## src/rtl/intra_sad_mode_sel_if.sv

```systemverilog
// Handshake bundle for intra_sad_mode_sel: candidate residual beats in, selected mode's residual beats out.
// The master modport drives the input beats and out_ready; the slave modport is the decider.
interface intra_sad_mode_sel_if #(
  parameter int NMODES = 4,
  parameter int BLK    = 64,
  parameter int LANES  = 8,
  parameter int DW     = 8
);
  localparam int SW = DW + $clog2(BLK);
  localparam int MW = $clog2(NMODES);

  logic [NMODES-1:0]                   mode_en;
  logic                                in_valid;
  logic                                in_ready;
  logic [NMODES-1:0][LANES-1:0][DW-1:0] in_res;
  logic                                out_valid;
  logic                                out_ready;
  logic [LANES-1:0][DW-1:0]            out_res;
  logic                                out_last;
  logic [MW-1:0]                       mode;
  logic [SW-1:0]                       best_sad;

  modport master (
    output mode_en, in_valid, in_res, out_ready,
    input  in_ready, out_valid, out_res, out_last, mode, best_sad
  );

  modport slave (
    input  mode_en, in_valid, in_res, out_ready,
    output in_ready, out_valid, out_res, out_last, mode, best_sad
  );
endinterface

```

## src/rtl/intra_sad_mode_sel.sv

```systemverilog
// Streaming SAD mode decider: accumulate per-mode SAD, pick cheapest, replay its block (out_valid 2 edges after last beat).
// Input is held off (in_ready=0) while deciding and draining; `define INTRA_SAD_MODE_MASK_EN to honour mode_en.
module intra_sad_mode_sel #(
  parameter int NMODES = 4,
  parameter int BLK    = 64,
  parameter int LANES  = 8,
  parameter int DW     = 8
) (
  input logic             clk_i,
  input logic             reset_ni,
  intra_sad_mode_sel_if.slave bus
);
  localparam int BEATS = BLK / LANES;
  localparam int SW    = DW + $clog2(BLK);
  localparam int MW    = $clog2(NMODES);
  localparam int BCW   = (BEATS > 1) ? $clog2(BEATS) : 1;

  typedef enum logic [1:0] {ACCUM, DECIDE, DRAIN} state_t;

  state_t                              state_q;
  logic [BCW-1:0]                      beat_cnt_q;
  logic [BCW-1:0]                      rd_cnt_q;
  logic [SW-1:0]                       sad_q [NMODES];
  logic [MW-1:0]                       mode_q;
  logic [SW-1:0]                       best_sad_q;
  logic [LANES-1:0][DW-1:0]            out_res_q;
  logic                                out_valid_q;
  logic                                out_last_q;
  logic [NMODES-1:0][LANES-1:0][DW-1:0] buf_q [BEATS];

  logic [SW-1:0]     beat_sum [NMODES];
  logic [NMODES-1:0] en_eff;
  logic [MW-1:0]     mode_d;
  logic [SW-1:0]     best_sad_d;
  logic              sel_found;
  logic              accept;
  logic              first_beat;
  logic              last_beat;

`ifdef INTRA_SAD_MODE_MASK_EN
  logic [NMODES-1:0] mask_q;
  assign en_eff = mask_q;
`else
  logic unused_mode_en;
  assign en_eff         = '1;
  assign unused_mode_en = ^bus.mode_en;
`endif

  // Magnitude kept unsigned at DW bits so the most negative value maps to 2^(DW-1).
  function automatic logic [DW-1:0] abs_dw(input logic [DW-1:0] x);
    return x[DW-1] ? (~x + DW'(1)) : x;
  endfunction

  assign bus.in_ready = reset_ni && (state_q == ACCUM);
  assign accept       = bus.in_valid && bus.in_ready;
  assign first_beat   = (beat_cnt_q == '0);
  assign last_beat    = (beat_cnt_q == BCW'(BEATS - 1));

  always_comb begin
    for (int m = 0; m < NMODES; m++) begin
      beat_sum[m] = '0;
      for (int l = 0; l < LANES; l++) begin
        beat_sum[m] = beat_sum[m] + SW'(abs_dw(bus.in_res[m][l]));
      end
    end
  end

  // Strict '<' scan: lowest index wins ties; an empty mask falls back to mode 0.
  always_comb begin
    sel_found  = 1'b0;
    mode_d     = '0;
    best_sad_d = sad_q[0];
    for (int m = 0; m < NMODES; m++) begin
      if (en_eff[m] && (!sel_found || (sad_q[m] < best_sad_d))) begin
        sel_found  = 1'b1;
        mode_d     = MW'(m);
        best_sad_d = sad_q[m];
      end
    end
  end

  always_ff @(posedge clk_i) begin
    if (accept) begin
      buf_q[beat_cnt_q] <= bus.in_res;
    end
  end

  always_ff @(posedge clk_i) begin
    if (!reset_ni) begin
      state_q     <= ACCUM;
      beat_cnt_q  <= '0;
      rd_cnt_q    <= '0;
      mode_q      <= '0;
      best_sad_q  <= '0;
      out_res_q   <= '0;
      out_valid_q <= 1'b0;
      out_last_q  <= 1'b0;
      for (int m = 0; m < NMODES; m++) sad_q[m] <= '0;
`ifdef INTRA_SAD_MODE_MASK_EN
      mask_q      <= '0;
`endif
    end else begin
      case (state_q)
        ACCUM: begin
          if (accept) begin
            for (int m = 0; m < NMODES; m++) begin
              sad_q[m] <= first_beat ? beat_sum[m] : (sad_q[m] + beat_sum[m]);
            end
`ifdef INTRA_SAD_MODE_MASK_EN
            if (first_beat) mask_q <= bus.mode_en;
`endif
            if (last_beat) begin
              beat_cnt_q <= '0;
              state_q    <= DECIDE;
            end else begin
              beat_cnt_q <= beat_cnt_q + BCW'(1);
            end
          end
        end
        DECIDE: begin
          mode_q      <= mode_d;
          best_sad_q  <= best_sad_d;
          out_res_q   <= buf_q[BCW'(0)][mode_d];
          out_valid_q <= 1'b1;
          out_last_q  <= (BEATS == 1);
          rd_cnt_q    <= '0;
          state_q     <= DRAIN;
        end
        DRAIN: begin
          if (bus.out_ready) begin
            if (rd_cnt_q == BCW'(BEATS - 1)) begin
              out_valid_q <= 1'b0;
              out_last_q  <= 1'b0;
              rd_cnt_q    <= '0;
              state_q     <= ACCUM;
            end else begin
              rd_cnt_q   <= rd_cnt_q + BCW'(1);
              out_res_q  <= buf_q[rd_cnt_q + BCW'(1)][mode_q];
              out_last_q <= ((rd_cnt_q + BCW'(1)) == BCW'(BEATS - 1));
            end
          end
        end
        default: state_q <= ACCUM;
      endcase
    end
  end

  assign bus.out_valid = out_valid_q;
  assign bus.out_res   = out_res_q;
  assign bus.out_last  = out_last_q;
  assign bus.mode      = mode_q;
  assign bus.best_sad  = best_sad_q;
endmodule

```

## src/flat_wrapper.sv

```systemverilog
// flat-port wrapper written by rule: the top's interface ports become plain ports
module intra_sad_mode_sel_flat 
#(
  parameter int NMODES = 4,
  parameter int BLK    = 64,
  parameter int LANES  = 8,
  parameter int DW     = 8
)
  (clk_i, reset_ni, bus_mode_en, bus_in_valid, bus_in_res, bus_out_ready, bus_in_ready, bus_out_valid, bus_out_res, bus_out_last, bus_mode, bus_best_sad);
  intra_sad_mode_sel_if #(.NMODES(NMODES), .BLK(BLK), .LANES(LANES), .DW(DW)) bus_i ();
  input logic clk_i;
  input logic reset_ni;
  input wire logic [$bits(bus_i.mode_en)-1:0] bus_mode_en;
  input wire logic [$bits(bus_i.in_valid)-1:0] bus_in_valid;
  input wire logic [$bits(bus_i.in_res)-1:0] bus_in_res;
  input wire logic [$bits(bus_i.out_ready)-1:0] bus_out_ready;
  output wire logic [$bits(bus_i.in_ready)-1:0] bus_in_ready;
  output wire logic [$bits(bus_i.out_valid)-1:0] bus_out_valid;
  output wire logic [$bits(bus_i.out_res)-1:0] bus_out_res;
  output wire logic [$bits(bus_i.out_last)-1:0] bus_out_last;
  output wire logic [$bits(bus_i.mode)-1:0] bus_mode;
  output wire logic [$bits(bus_i.best_sad)-1:0] bus_best_sad;
  assign bus_i.mode_en = bus_mode_en;
  assign bus_i.in_valid = bus_in_valid;
  assign bus_i.in_res = bus_in_res;
  assign bus_i.out_ready = bus_out_ready;
  assign bus_in_ready = bus_i.in_ready;
  assign bus_out_valid = bus_i.out_valid;
  assign bus_out_res = bus_i.out_res;
  assign bus_out_last = bus_i.out_last;
  assign bus_mode = bus_i.mode;
  assign bus_best_sad = bus_i.best_sad;
  intra_sad_mode_sel #(.NMODES(NMODES), .BLK(BLK), .LANES(LANES), .DW(DW)) u_core (.clk_i(clk_i), .reset_ni(reset_ni), .bus(bus_i));
endmodule
```

## config.mk

```make
export PLATFORM = asap7
export DESIGN_NAME = intra_sad_mode_sel_flat
export DESIGN_NICKNAME = d
export VERILOG_FILES = /design/src/rtl/intra_sad_mode_sel_if.sv /design/src/rtl/intra_sad_mode_sel.sv /design/src/flat_wrapper.sv
export SDC_FILE = /design/constraint.sdc
export NUM_CORES = 2
export LEC_CHECK = 0
export ABC_AREA = 1
export BUFFER_PORTS_ARGS = -buffer_cell BUFx2_ASAP7_75t_R
export CAP_MARGIN = 10
export CELL_PAD_IN_SITES_DETAIL_PLACEMENT = 1
export CELL_PAD_IN_SITES_GLOBAL_PLACEMENT = 2
export CORE_AREA = 1 1 71.4 57.6
export CORNER = WC
export DETAILED_ROUTE_END_ITERATION = 16
export DIE_AREA = 0 0 72.4 58.6
export GPL_TIMING_DRIVEN = 0
export PLACE_DENSITY_LB_ADDON = 0.1
export SETUP_SLACK_MARGIN = 10.0
export SYNTH_ARGS = -nofsm -noshare
export SYNTH_HDL_FRONTEND = slang
export SYNTH_SLANG_ARGS = --single-unit
```

## constraint.sdc

```tcl
# times in ps, capacitances in fF
create_clock -name clk_i -period 2000 [get_ports clk_i]
set_input_delay 200 -clock clk_i [delete_from_list [all_inputs] [get_ports clk_i]]
set_output_delay 200 -clock clk_i [all_outputs]
set_load 1 [all_outputs]
```

Word-level counts from Yosys, hierarchy flattened
Memories as Yosys holds them, arrays and structs flattened.
Index checks and enable logic that the tools add are counted.
{"block": "word_totals", "output_inout_bits": 83, "mem_count": 2, "elab_cells": 218, "in_bits": 264, "reg_bits": 90, "ramBits": 2104}
{"memory": "u_core.buf_q", "words": 8, "word_bits": 256, "rd": 2, "rd_clocked_by_memory_dff": 0, "write_ports": 1, "line": "intra_sad_mode_sel.sv:29", "source": "logic [NMODES-1:0][LANES-1:0][DW-1:0] buf_q [BEATS];"}
{"memory": "u_core.sad_q", "words": 4, "word_bits": 14, "rd": 4, "rd_clocked_by_memory_dff": 0, "write_ports": 4, "line": "intra_sad_mode_sel.sv:23", "source": "logic [SW-1:0] sad_q [NMODES];"}
{"block": "classes", "addsub": 66, "reduce_logical": 10, "order_cmp": 5, "mux": 74, "eq_ne": 10, "n_bitwise": 36}
{"operator": "14-bit by 8-bit adder with 14-bit output", "n": 24}
{"operator": "8-bit by 1-bit adder with 8-bit output, second input constant", "n": 32}
{"operator": "64-bit binary-select mux with 2-bit select", "n": 2}
{"operator": "64-bit two-way mux", "n": 4}
{"operator": "8-bit two-way mux", "n": 32}
{"operator": "8-bit inverter", "n": 32}
{"operator": "14-bit two-way mux", "n": 11}
{"operator": "64-bit case mux with 2 select lines", "n": 1}
{"operator": "14-bit adder", "n": 4}
{"operator": "14-bit less-than comparator", "n": 3}
{"operator": "8-bit by 8-bit adder with 9-bit output", "n": 4}
{"operator": "2-bit two-way mux", "n": 6}
{"operator": "1-bit two-way mux", "n": 11}
{"operator": "3-bit == test, second input constant", "n": 3}
{"operator": "3-bit two-way mux", "n": 3}
{"operator": "3-bit by 1-bit adder with 3-bit output, second input constant", "n": 2}
{"operator": "2-bit by 3-bit less-than comparator with 1-bit output, second input constant", "n": 2}
{"operator": "2-bit by 1-bit != test with 1-bit output, second input constant", "n": 3}
{"operator": "2-bit case mux with 3 select lines", "n": 1}
{"operator": "3-bit case mux with 2 select lines", "n": 1}
{"operator": "3-bit AND reduction", "n": 2}
{"operator": "2-bit != test, second input constant", "n": 2}
{"operator": "1-bit bitwise OR", "n": 4}
{"operator": "1-bit case mux with 2 select lines", "n": 2}
{"operator": "other kinds (8)", "n": 10}

Logic depth before layout (Yosys ltp)
{"block": "depth", "depth_word": 13, "ltp_mapped": 37, "mapped_depth_nobuf": 36}

Worst setup path before layout
No wires, ideal clock.
{"block": "synth_timing", "kind": "input port to flip-flop", "from": "in bus_in_res[129]", "to": "mem u_core.sad_q[2][13] (netlist name)", "path_slack_ps": 262.7, "cell_stages": 29, "setup_ps": 8.5, "path_buffers": 2, "arrival_ps": 1728.8, "cell_sequence": "BUFx2 -> INVx1 -> AO21x1 -> AO21x1 -> OA21x2 -> FAx1 -> FAx1 -> FAx1 -> INVx1 -> FAx1 -> FAx1 -> FAx1 -> FAx1 -> INVx1 -> FAx1 -> INVx1 -> FAx1 -> FAx1 -> INVx1 -> FAx1 -> FAx1 -> OA21x2 -> AO21x1 -> NOR2x1 -> OA22x2 -> AND3x1 -> XOR2x2 -> AO32x1 -> BUFx2"}
{"item": "start: declaration", "line": "flat_wrapper.sv:15", "source": "input wire logic [$bits(bus_i.in_res)-1:0] bus_in_res;"}
{"item": "end: declaration", "line": "intra_sad_mode_sel.sv:23"}

==> results_dict.tcl <==
set metrics [dict create \
    overflow 0 \
    crit_start "bus_in_res[193]" \
    rsz0062_at_grt "yes" \
    whs_ps 58.6 \
    antenna_cells 0 \
    grtUsageTotal_pct 26.8 \
    drt-wirelength-per-cell_um 7.10 \
    h-tree-depth 3 \
    cts_buffer_depth 4 \
    power_density_nw_per_um2 2920 \
    grt_max_degree 24 \
    hold_path.class "in -> reg" \
    yosys.cell_types.count 44 \
    synth.avg_cell_area_sq_um 0.128 \
    endpoint "u_core.sad_q[3][10]" \
    slowest_delay_ps 257 \
    clock_latency_ps 195 \
    p_leak_nw 22200 \
    die_area_sq_um 4240 \
    synth_ff_type "DFFHQNx1" \
    fillers 24400 \
    reg2reg_from "u_core.sad_q[1][4]" \
    critical_path_class "in -> reg" \
    vias 154000 \
    final.setup.tns_ps 0 \
    hold_violations 0 \
    cpMaxStageDelayCell "FAx1" \
    drc 0 \
    clk_pin_slew_worst_paths_ps 24 \
    cts_buffers 125 \
    rows 209 \
    crit_fanout 10 \
    cts_root_buf "BUFx16f" \
    drt-m2-wl_um 30100 \
    ant_nets 0 \
    ctsHoldBuffers 0 \
    peakVddDrop_mv 3.39 \
    syn_inst 13000 \
    fmax_mhz 521 \
    final_max_slew_viol_count 27 \
    cts_tree "done" \
    die_w_um 72.4 \
    post_cts_resized 0 \
    topRoutingLayerUsed "M7" \
    seq_area_sq_um 640 \
    finalWirelength_um 99700 \
    synth-warning-count 1 \
    cp.required_ps 2151 \
    gp_congestion 0.829 \
    status "finished, violations left" \
    final.min_clock_period_ps 1920 \
    grt_pass1_vias 118000 \
    r2r_cells 30 \
    synth_fp_nets 13400 \
    multi_input_area_sq_um 890 \
    fin_crit_sh_pct 96.0 \
    nets 13800 \
    slew_headroom_pct -5.45 \
    drv_cap 0 \
    endpoint_kind "flop" \
    final_cell_mix "AO21x1, NOR2x1, DFFHQNx1" \
    fin_total_pwr_mw 5.15 \
    area_delta_synth_final_pct 6.15 \
    die_h_um 58.6 \
    critPathLaunchType "input port" \
    worstMarginPinSlew_ps 337 \
    io-pin-count 347 \
    synth_area_sq_um 1660 \
    route.m4.wl_um 21900 \
    firstDrtPassIters 6 \
    async_flop_share_pct 0 \
    crit_arrival_ps 2071 \
    vias_per_cell 10.9 \
    coreArea_sq_um 3970 \
    path_common_cell "FAx1" \
    seq_area_frac_synth_pct 38.5 \
    ys_ff_latch 2194 \
    initial_core_util_pct 41.8 \
    grt_first_pass_wirelength_um 120000 \
    clock_sinks 2194 \
    dr_wl_m3_um 39300 \
    final_layout_size_suffix_gt1_share_pct 23.6 \
    drtIter0Drc 4834 \
    skew_ps 23.1 \
    numPortBuffers 178 \
    violations "slew limit" \
    reg2reg_to "u_core.bus.out_res[20]" \
    setup_violations 0 \
    hpwl_um 74100 \
    r2r_setup_slack_ps 501 \
    final_common_cell "AO21x1" \
]
-- worst min-delay path by stage --
stage	startpoint	to	slack, ps	cells past startpoint
5_1_grt	bus_out_ready	u_core.state_q[1]	56	2
3_5_place_dp	u_core.beat_cnt_q[2]	u_core.beat_cnt_q[2]	99	1
4_1_cts	bus_out_ready	u_core.state_q[1]	40	2
3_3_place_gp	u_core.beat_cnt_q[2]	u_core.beat_cnt_q[2]	97	1
6_report	bus_out_ready	u_core.state_q[1]	59	2
2_1_floorplan	u_core.bus.out_valid	u_core.bus.out_valid	86	1
-- flip-flops by register name, summed over array words and instances (netlist names) --
register	count
u_core.beat_cnt_q	3
u_core.bus.out_valid	1
u_core.bus.out_res	64
u_core.rd_cnt_q	3
u_core.buf_q	2048
u_core.bus.out_last	1
u_core.bus.mode	2
u_core.sad_q	56
u_core.bus.best_sad	14
u_core.state_q	2
-- synth_stat cells (16+ instances only) --
cell type	count	area (sq um)
OA22x2	229	33.4
DFFHQNx1	2194	640
OAI21x1	315	36.7
OR2x2	34	2.97
AND3x1	83	7.26
OA21x2	696	71.0
BUFx3	16	1.40
OAI22x1	163	23.8
AO21x1	2616	229
OA211x2	102	11.9
NOR2x1	2381	208
BUFx2	1215	88.6
FAx1	188	38.4
NAND2x1	435	38.1
AO32x1	106	12.4
OR3x1	72	6.30
AND2x2	132	11.5
AOI21x1	321	37.4
XOR2x2	219	35.1
AO22x1	107	14.0
OR4x1	16	1.63
NAND3x1	21	3.37
AO221x1	268	39.1
AOI22x1	79	11.5
INVx1	843	36.9
XNOR2x2	53	8.50
-- worst max-delay path, delay by kind of cell --
kind / cells / cell delay [ps]
adders and majority gates: 8 / 1000
and+or+nand+nor: 7 / 274
buffers and inverters: 6 / 265
xor gates and xnor gates: 3 / 169
AOI/OAI and AO/OA: 5 / 149
-- logic make-up (layout without fill, tap and decap cells) --
group,count (synthesis),in the layout,synth area share [%]
AND/OR/NAND/NOR,3192,3192,17.0
buffers and inverters,2108,2527,7.85
AO/OA/AOI/OAI,5023,5023,31.6
adder cells (fa/ha/maj),201,201,2.41
XOR/XNOR,273,273,2.64
flip-flops,2194,2194,38.5
-- layer usage --
metal | up-vias | global-route usage, %
M5 | 322 | 12.7
M1 | 44000 | -
M7 | - | 0.164
M6 | 12 | 0.309
M2 | 87100 | 53.4
M4 | 3025 | 22.7
M3 | 19100 | 45.0
-- power breakdown --
part | total [mW] | switching [mW] | internal (mW)
combinational | 2.81 | 1.68 | 1.11
clock | 0.964 | 0.399 | 0.563
sequential | 1.38 | 0.125 | 1.25
-- area by class of cell --
type	instances	area share (%)
plain buffers	1255	5.27
clock buffers	191	3.61
clock inverters	31	0.269
inverters	853	2.13
multi-input cells	8689	50.5
flip-flops and latches	2194	36.3
well taps	629	1.04
repair buffers	197	0.871
-- metrics by stage --
stage | area (sq um) | utilization [%] | setup WS (ps) | instances
floorplan | 1660 | - | 263 | 13000
global placement | 1690 | 42.6 | -315 | 13800
detailed placement | 1690 | 42.6 | -183 | 13800
CTS | 1760 | 44.4 | 16.8 | 14000
global route | 1760 | 44.4 | 7.99 | 14000
finish | 1760 | 44.4 | 79.6 | 14000
-- timing repair --
item                                    in CTS  in global routing
setup buffers                                0                  4
hold endpoints to repair                     0                  0
endpoints found under the setup margin       0                  6
Power figures use the tool's default switching activity.
